### src/rtl/uP_pkg.sv
// Shared definitions for the processor's RAM side: bus widths and the
// RAM bus arbiter state encodings.
package uP_pkg;

    // Default RAM geometry: 4-bit x 4K data RAM.
    localparam int UP_ADDR_W = 12;
    localparam int UP_DATA_W = 4;

    // Width of the external-port starvation counter.
    localparam int UP_WAIT_W = 4;

    // RAM bus arbiter states.
    typedef enum logic [1:0] {
        ARB_IDLE = 2'b00,
        ARB_EXT  = 2'b01,
        ARB_DONE = 2'b10
    } arb_state_t;

endpackage

### src/rtl/arb_wait_counter.sv
// Saturating wait counter for the external port. Counts cycles during which
// the external requester was refused because the core held the RAM.
// Clear has priority over increment; the count never passes i_limit.
module arb_wait_counter
    import uP_pkg::*;
#(
    parameter int W = UP_WAIT_W
) (
    input  logic         clk,
    input  logic         reset,
    input  logic         i_inc,
    input  logic         i_clr,
    input  logic [W-1:0] i_limit,
    output logic [W-1:0] o_cnt,
    output logic         o_sat
);

    logic [W-1:0] r_cnt;
    logic         w_sat;

    assign w_sat = (r_cnt == i_limit);

    // Count refused cycles, clear on request drop or grant, hold at limit.
    always_ff @(posedge clk or posedge reset) begin
        if (reset) begin
            r_cnt <= '0;
        end else if (i_clr) begin
            r_cnt <= '0;
        end else if (i_inc && !w_sat) begin
            r_cnt <= r_cnt + W'(1);
        end
    end

    assign o_cnt = r_cnt;
    assign o_sat = w_sat;

endmodule

### src/rtl/ram_bus_arbiter.sv
// Arbitrates the data RAM between the processor core and an external
// debug/loader port. The core has priority; the external port gets idle
// slots, or after STARVE_LIMIT refused cycles it steals one cycle by
// stalling the core. A DONE cycle after every external access guarantees
// the core at least one slot between external accesses.
//
// External handshake: the requester raises ext_req with ext_we/ext_addr/
// ext_wdata and holds them stable until ext_ack (a one-cycle pulse). It
// drops ext_req in the ack cycle for a single transfer; if ext_req is still
// high in the following IDLE cycle, that is a new request. ext_rdata is
// valid in the ack cycle of a read and holds until the next external read.
module ram_bus_arbiter
    import uP_pkg::*;
#(
    parameter int ADDR_W       = UP_ADDR_W,
    parameter int DATA_W       = UP_DATA_W,
    parameter int STARVE_LIMIT = 3
) (
    input  logic              clk,
    input  logic              reset,
    // Core side
    input  logic              cpu_cs,
    input  logic              cpu_we,
    input  logic [ADDR_W-1:0] cpu_addr,
    input  logic [DATA_W-1:0] cpu_wdata,
    output logic [DATA_W-1:0] cpu_rdata,
    output logic              cpu_stall,
    // External requester side
    input  logic              ext_req,
    input  logic              ext_we,
    input  logic [ADDR_W-1:0] ext_addr,
    input  logic [DATA_W-1:0] ext_wdata,
    output logic              ext_ack,
    output logic [DATA_W-1:0] ext_rdata,
    // RAM side
    output logic              ram_cs,
    output logic              ram_we,
    output logic [ADDR_W-1:0] ram_addr,
    output logic [DATA_W-1:0] ram_wdata,
    input  logic [DATA_W-1:0] ram_rdata,
    // Debug visibility
    output logic [1:0]        o_dbg_state,
    output logic [UP_WAIT_W-1:0] o_dbg_wait_cnt
);

    localparam logic [UP_WAIT_W-1:0] LIMIT = UP_WAIT_W'(STARVE_LIMIT);

    arb_state_t          r_state;
    logic                r_ext_we;
    logic [ADDR_W-1:0]   r_ext_addr;
    logic [DATA_W-1:0]   r_ext_wdata;
    logic                r_ext_ack;
    logic [DATA_W-1:0]   r_ext_rdata;

    logic                w_idle;
    logic                w_in_ext;
    logic                w_sat;
    logic                w_grant;
    logic                w_wait_inc;
    logic                w_wait_clr;
    logic [UP_WAIT_W-1:0] w_wait_cnt;

    assign w_idle   = (r_state == ARB_IDLE);
    assign w_in_ext = (r_state == ARB_EXT);

    // The core wins a simultaneous request unless the requester has
    // already waited STARVE_LIMIT cycles.
    assign w_grant    = w_idle && ext_req && (!cpu_cs || w_sat);
    assign w_wait_inc = w_idle && ext_req && !w_grant;
    assign w_wait_clr = !ext_req || w_grant;

    arb_wait_counter #(
        .W (UP_WAIT_W)
    ) u_wait_counter (
        .clk     (clk),
        .reset   (reset),
        .i_inc   (w_wait_inc),
        .i_clr   (w_wait_clr),
        .i_limit (LIMIT),
        .o_cnt   (w_wait_cnt),
        .o_sat   (w_sat)
    );

    // Arbiter FSM with request latch, registered ack and ext read data.
    always_ff @(posedge clk or posedge reset) begin
        if (reset) begin
            r_state     <= ARB_IDLE;
            r_ext_we    <= 1'b0;
            r_ext_addr  <= '0;
            r_ext_wdata <= '0;
            r_ext_ack   <= 1'b0;
            r_ext_rdata <= '0;
        end else begin
            r_ext_ack <= 1'b0;
            case (r_state)
                ARB_IDLE: begin
                    if (w_grant) begin
                        r_ext_we    <= ext_we;
                        r_ext_addr  <= ext_addr;
                        r_ext_wdata <= ext_wdata;
                        r_state     <= ARB_EXT;
                    end
                end
                ARB_EXT: begin
                    if (!r_ext_we) begin
                        r_ext_rdata <= ram_rdata;
                    end
                    r_ext_ack <= 1'b1;
                    r_state   <= ARB_DONE;
                end
                ARB_DONE: begin
                    r_state <= ARB_IDLE;
                end
                default: begin
                    r_state <= ARB_IDLE;
                end
            endcase
        end
    end

    // RAM mux: the core drives the RAM except during the external access cycle.
    always_comb begin
        ram_cs    = cpu_cs;
        ram_we    = cpu_we;
        ram_addr  = cpu_addr;
        ram_wdata = cpu_wdata;
        if (w_in_ext) begin
            ram_cs    = 1'b1;
            ram_we    = r_ext_we;
            ram_addr  = r_ext_addr;
            ram_wdata = r_ext_wdata;
        end
    end

    // A core access that collides with the external cycle is replayed next cycle.
    assign cpu_stall = w_in_ext && cpu_cs;
    assign cpu_rdata = ram_rdata;

    assign ext_ack   = r_ext_ack;
    assign ext_rdata = r_ext_rdata;

    assign o_dbg_state    = r_state;
    assign o_dbg_wait_cnt = w_wait_cnt;

endmodule

### config.mk
export PLATFORM = asap7
export DESIGN_NAME = ram_bus_arbiter
export DESIGN_NICKNAME = d
export VERILOG_FILES = /design/src/rtl/uP_pkg.sv /design/src/rtl/arb_wait_counter.sv /design/src/rtl/ram_bus_arbiter.sv
export SDC_FILE = /design/constraint.sdc
export NUM_CORES = 1
export LEC_CHECK = 0
export BUFFER_PORTS_ARGS = -buffer_cell BUFx3_ASAP7_75t_R
export CORE_MARGIN = 1
export CORE_UTILIZATION = 35
export CORNER = BC
export CTS_CLUSTER_DIAMETER = 40
export DETAILED_ROUTE_END_ITERATION = 8
export PLACE_DENSITY = 0.62
export SYNTH_ARGS = -nofsm -noshare
export SYNTH_HDL_FRONTEND = slang
export SYNTH_SLANG_ARGS = --single-unit
### constraint.sdc
# times in ps, capacitances in fF
create_clock -name clk -period 260 [get_ports clk]
set_input_delay 13 -clock clk [delete_from_list [all_inputs] [get_ports clk]]
set_output_delay 13 -clock clk [all_outputs]
set_load 5 [all_outputs]
==> results.py, run 1 <==
metrics = {
    "die": {
        "start_util_pct": 35.91,
        "die_w_um": 11.11,
        "dieHeight_um": 11.11,
        "rows": 33,
        "io_pins": 76,
        "dieArea_um2": 123.4,
        "coreArea_um2": 80.83,
    },
    "grt": {
        "grt_util_m2_pct": 15.93,
        "grt_pass1_vias": 2284,
        "top_usage_layer": "M2",
        "grt_overflow": 0,
        "grt_max_degree": 29,
        "grtUsageTotal_pct": 6.980,
        "use_m3_pct": 13.15,
        "grtUsagem4_pct": 3.088,
        "grt_pass1_wl_mm": 1.113,
    },
    "power": {
        "ir_worst_vdd_mv": 3.945,
        "total_leakage_power_nw": 19.33,
        "power_density_nw_per_um2": 13950,
    },
    "cts": {
        "cts_root_buffer": "BUFx2",
        "clkSlewWorstSetupHoldPaths_ps": 38,
        "postCtsSetupBuffers": 0,
        "cts_buffers": 3,
        "tritoncts": "done",
        "clock_latency_ps": 40,
        "cts_max_level": 1,
        "clockBufferDepth": 2,
        "numClockSinks": 28,
    },
    "route": {
        "routed_wl_um": 722,
        "via_per_inst": 6.443,
        "drc": 0,
        "drtIter0Drc": 96,
        "wl_per_cell_um": 1.828,
        "vias": 2545,
        "first_pass_iters": 4,
        "ant_nets": 0,
    },
    "place": {
        "dp_hpwl_um": 486.5,
        "dp_cells": 387,
        "io_buffers": 75,
        "pre_cts_ws_ps": 59.55,
        "gp_congestion": 0.5234,
    },
    "timing": {
        "slew_violations": 0,
        "finalSetupTns_ps": 0,
        "rsz0062_at_grt": "false",
        "fmax_mhz": 4027,
        "min_period_over_period_pct": 95.52,
        "fin_ws_ps": 11.66,
        "worst_pin_slew_ps": 180.4,
        "min_period_ps": 248.3,
        "fin_worst_skew_ps": 4.296,
        "setup_viol": 0,
        "slew_headroom_pct": 43.62,
        "hold_viol": 0,
    },
    "setup_path": {
        "r2r-start": "o_dbg_state[1]",
        "crit_start": "o_dbg_state[0]",
        "cp_data_required_time_ps": 247,
        "startpoint_type": "flip-flop",
        "crit_type": "reg -> out",
        "max_stage_delay_ps": 62,
        "cp_cell_sequence": "INVx2 > NAND2x2 > INVx1 > OA21x2 > BUFx3",
        "rr_endpoint": "u_wait_counter.o_cnt[2]",
        "arrival_ps": 235,
        "crit_end": "ram_we",
        "ff2ff_path_depth": 4,
        "crit_slowest_cell": "DFFASRHQNx1",
        "r2r_slack_ps": 69,
        "worstSetupEndpointType": "output pin",
        "worstPathMaxFanout": 24,
    },
    "yosys": {
        "synth.distinct_cells": 22,
        "synth.avg_cell_area_um2": 0.1205,
        "yosysTopAreaCell": "DFFASRHQNx1",
        "synth_flop_cell": "DFFASRHQNx1",
        "ys_warn_count": 1,
        "seq_area_frac_synth_pct": 36.56,
        "ys_ff_latch": 28,
        "async_flop_share_pct": 100.0,
        "synthTopCellsByArea": "DFFASRHQNx1 (37%), AO21x1 (15%), OA211x2 (6.8%), OR3x1 (5.4%), INVx1 (5.3%)",
        "synth_common_cells": "AO21x1 (51), INVx1 (35), DFFASRHQNx1 (28), OR3x1 (18)",
        "syn-cell-area_um2": 29.03,
        "synth_cells": 241,
        "synth.most_common_cell": "AO21x1",
        "synth_top_area_share_pct": 36.56,
    },
    "layout": {
        "syn2layout_area_growth_pct": 28.83,
        "drive_above_1_share_pct": 37.08,
        "layout.nets": 372,
        "finalNonFillerCells": 395,
        "insertedDiodeCount": 0,
    },
    "min_path": {
        "hold_class": "in -> reg",
    },
    "outcome": {
        "status": "completed",
    },
    "job": {
        "cap_violations": 0,
    },
}
[worst max-delay path, delay by kind of cell, from the launching register on]
kind | cells | cell delay [ps]
buffers and inverters | 3 | 68
flip-flops | 1 | 62
AND/OR/NAND/NOR | 1 | 43
AO/OA/AOI/OAI | 1 | 20
[cell type report]
type | count | area, um2
clock buffer | 3 | 0.2187
clock inverter | 1 | 0.07290
fill | 458 | 43.43
inverter | 37 | 1.648
multi-input combinational | 151 | 14.61
sequential | 28 | 10.61
tap | 66 | 1.925
tie | 28 | 1.225
timing repair buffer | 81 | 7.086
[through the flow]
stage | instance area, um2 | power [mW] | hold slack, ps | utilization (%)
floorplan | 30.21 | 0.3919 | 32.73 | -
global route | 37.40 | 0.5384 | 0.6883 | 46.27
CTS | 37.32 | 0.5222 | 0.003275 | 46.18
global placement | 36.81 | 0.4506 | 39.28 | 45.54
finish | 37.40 | 0.5216 | 1.134 | 46.27
detailed placement | 36.81 | 0.4521 | 39.74 | 45.54
[cells in the final DEF (no fill, tap or decap), types with 9 or more instances in the layout]
| master | netlist | layout |
|---|---|---|
| NAND2x1 | 17 | 17 |
| AO21x1 | 51 | 51 |
| TIEHIx1 | 1 | 28 |
| OA21x2 | 9 | 9 |
| AND3x1 | 17 | 17 |
| OR3x1 | 18 | 18 |
| OA211x2 | 17 | 17 |
| INVx1 | 35 | 35 |
| DFFASRHQNx1 | 28 | 28 |
| BUFx3 | 5 | 76 |
[flip-flops by register name, indices dropped and copies added, names as in the netlist]
| signal | cells |
|---|---|
| r_ext_we | 1 |
| r_ext_wdata | 4 |
| u_wait_counter.o_cnt | 4 |
| ext_ack | 1 |
| o_dbg_state | 2 |
| r_ext_addr | 12 |
| ext_rdata | 4 |
[timing repair]
action,4_1_cts,5_1_grt
gates resized for setup,0,0
hold buffers,3,1
endpoints found under the hold margin,6,1
[routing by layer]
metal / part of all wire (%) / wire length, um / up-vias
M1: - / - / 961
M2: 38 / 272 / 1364
M3: 46 / 333 / 185
M4: 13 / 91 / 35
M5: 3.5 / 25 / 0
M6: 0 / 0 / 0
M7: 0 / 0 / -
[worst min-delay path by stage]
stage / startpoint / depth (start not counted) / endpoint
6_report: ram_rdata[1] / 4 / ext_rdata[1]
5_1_grt: ram_rdata[1] / 4 / ext_rdata[1]
3_5_place_dp: ext_rdata[1] / 1 / ext_rdata[1]
3_3_place_gp: ext_rdata[2] / 1 / ext_rdata[2]
2_1_floorplan: ram_rdata[0] / 3 / ext_rdata[0]
4_1_cts: ram_rdata[3] / 4 / ext_rdata[3]
[where the power goes]
part / internal (mW) / switching, mW
logic: 0.124 / 0.125
registers: 0.173 / 0.0276
clock network: 0.0184 / 0.0535
total: 0.316 / 0.206
[logic make-up (layout without fill, tap and decap cells)]
family | Yosys count | count (layout) | share of synthesized area (%)
AO/OA/AOI/OAI | 83 | 83 | 28.13
buffers and inverters | 61 | 122 | 12.96
AND/OR/NAND/NOR | 68 | 68 | 22.20
other | 1 | 28 | 0.1507
flip-flops | 28 | 28 | 36.56
Note: power is estimated with default switching activity, not from simulation.
==> run 2: changes to the inputs <==
--- a/config.mk
+++ b/config.mk
@@ -12,6 +12,7 @@
 export CTS_CLUSTER_DIAMETER = 40
 export DETAILED_ROUTE_END_ITERATION = 8
 export PLACE_DENSITY = 0.62
+export SETUP_SLACK_MARGIN = 15.0
 export SYNTH_ARGS = -nofsm -noshare
 export SYNTH_HDL_FRONTEND = slang
 export SYNTH_SLANG_ARGS = --single-unit
==> run 2 against run 1 <==
  * Cell count rose by 0.51%
  * Combinational power about the same
  * Clock skew is 0.89 ps lower
  * Register-to-register slack worse by 2 ps
  * Non-clock buffer count is 2 higher
  * Flip-flop and latch count unchanged
  * Power up 0.15%
  * Cell area increased by 0.62%
  * Die area unchanged
  * Largest power group unchanged
  * Highest routed layer unchanged
==> results.py, run 2 (same netlist as run 1, synthesis figures left out) <==
metrics = {
    "setup_path": {
        "r2r-start": "o_dbg_state[1]",
        "rr_endpoint": "u_wait_counter.o_cnt[2]",
        "worstPathMaxFanout": 18,
        "r2r_slack_ps": 67,
        "cp_cell_sequence": "BUFx6f > INVx1 > OR3x1 > OA21x2 > BUFx3",
        "crit_slowest_cell": "DFFASRHQNx1",
        "crit_end": "ram_we",
        "worstSetupEndpointType": "output pin",
        "ff2ff_path_depth": 4,
        "arrival_ps": 223,
        "crit_type": "reg -> out",
        "startpoint_type": "flip-flop",
        "crit_start": "o_dbg_state[1]",
        "cp_data_required_time_ps": 247,
        "max_stage_delay_ps": 69,
    },
    "timing": {
        "fin_ws_ps": 24.03,
        "min_period_ps": 236.0,
        "slew_headroom_pct": 43.43,
        "rsz0062_at_grt": "false",
        "fin_worst_skew_ps": 3.404,
        "setup_viol": 0,
        "worst_pin_slew_ps": 181.0,
        "slew_violations": 0,
        "finalSetupTns_ps": 0,
        "min_period_over_period_pct": 90.76,
        "fmax_mhz": 4238,
        "hold_viol": 0,
    },
    "outcome": {
        "status": "completed",
    },
    "power": {
        "power_density_nw_per_um2": 13880,
        "ir_worst_vdd_mv": 3.931,
        "total_leakage_power_nw": 19.69,
    },
    "route": {
        "ant_nets": 0,
        "wl_per_cell_um": 1.796,
        "first_pass_iters": 4,
        "via_per_inst": 6.275,
        "drc": 0,
        "vias": 2491,
        "routed_wl_um": 713,
        "drtIter0Drc": 95,
    },
    "cts": {
        "cts_root_buffer": "BUFx2",
        "clockBufferDepth": 2,
        "clock_latency_ps": 39,
        "cts_buffers": 3,
        "tritoncts": "done",
        "clkSlewWorstSetupHoldPaths_ps": 37,
        "numClockSinks": 28,
        "cts_max_level": 1,
    },
    "layout": {
        "max_flop_register": "r_ext_addr",
        "insertedDiodeCount": 0,
        "layout.nets": 374,
        "largest_reg_flops": 12,
        "drive_above_1_share_pct": 37.46,
        "final_common_cell": "BUFx3",
        "fill_cells": 461,
        "finalNonFillerCells": 397,
        "final_cell_mix": "BUFx3 (77), AO21x1 (51), INVx1 (35)",
        "syn2layout_area_growth_pct": 29.63,
    },
    "die": {
        "rows": 33,
        "start_util_pct": 35.91,
        "dieHeight_um": 11.11,
        "io_pins": 76,
        "dieArea_um2": 123.4,
        "coreArea_um2": 80.83,
        "die_w_um": 11.11,
    },
    "grt": {
        "grtUsageTotal_pct": 6.998,
        "grt_max_degree": 29,
        "grt_pass1_wl_mm": 1.114,
        "grt_pass1_vias": 2303,
        "grt_overflow": 0,
    },
    "job": {
        "cap_violations": 0,
    },
    "place": {
        "dp_cells": 387,
        "gp_congestion": 0.5234,
        "dp_hpwl_um": 486.5,
        "io_buffers": 75,
        "pre_cts_ws_ps": 59.55,
    },
    "min_path": {
        "hold_class": "in -> reg",
    },
}
-- run 2: cell types whose count changed in the layout (fill, tap and decap cells not counted) --
| cell | before | now |
|---|---|---|
| BUFx3 | 76 | 77 |
| BUFx6f | 1 | 2 |
-- run 2: critical path, delay by kind of cell (launching register included) --
kind | cells | cell delay (ps)
simple gates | 1 | 35
buf+inv | 3 | 55
flops | 1 | 69
compound gates | 1 | 20
-- run 2: per-layer routing --
layer / routed length [um] / up-vias / track usage [%]
M1: - / 965 / -
M2: 277 / 1321 / 15.90
M3: 321 / 170 / 13.15
M4: 88 / 35 / 3.154
M5: 25 / 0 / 2.082
M6: 0 / 0 / 0
M7: 0 / - / 0
-- run 2: worst min path at each step --
| stage | end | from | cells after the start |
|---|---|---|---|
| finish | ext_rdata[1] | ram_rdata[1] | 4 |
| global route | ext_rdata[1] | ram_rdata[1] | 4 |
| CTS | ext_rdata[3] | ram_rdata[3] | 4 |
| detailed placement | ext_rdata[1] | ext_rdata[1] | 1 |
| global placement | ext_rdata[2] | ext_rdata[2] | 1 |
| floorplan | ext_rdata[0] | ram_rdata[0] | 3 |
-- run 2: metrics by stage --
stage	area (um2)	power, mW	util, %	hold WS, ps
after floorplan	30.21	0.3919	-	32.73
after global placement	36.81	0.4506	45.54	39.28
after detailed placement	36.81	0.4521	45.54	39.74
after CTS	37.56	0.5238	46.46	0.003275
after global routing	37.63	0.5401	46.55	0.6883
final	37.63	0.5224	46.55	1.813
-- run 2: area by class of cell --
| cell class | count | area [um2] | area share (%) |
|---|---|---|---|
| multi-input combinational | 151 | 14.61 | 38.82 |
| sequential | 28 | 10.61 | 28.21 |
| timing repair buffer | 83 | 7.319 | 19.45 |
| tap | 66 | 1.925 | 5.114 |
| inverter | 37 | 1.648 | 4.378 |
| tie | 28 | 1.225 | 3.255 |
| clock buffer | 3 | 0.2187 | 0.5812 |
| clock inverter | 1 | 0.07290 | 0.1937 |
-- run 2: repair_timing --
action,CTS,global route
hold endpoints to repair,6,1
gates resized for setup,0,0
setup buffers,2,0
endpoints found under the setup margin,1,0
hold buffers,3,1
-- run 2: where the power goes --
group | internal [mW] | total (mW) | switching, mW | leakage (nW)
clock network | 0.0184 | 0.0714 | 0.0530 | 0.179
registers | 0.173 | 0.200 | 0.0275 | 3.17
logic | 0.126 | 0.251 | 0.125 | 16.3
total | 0.317 | 0.522 | 0.206 | 19.7
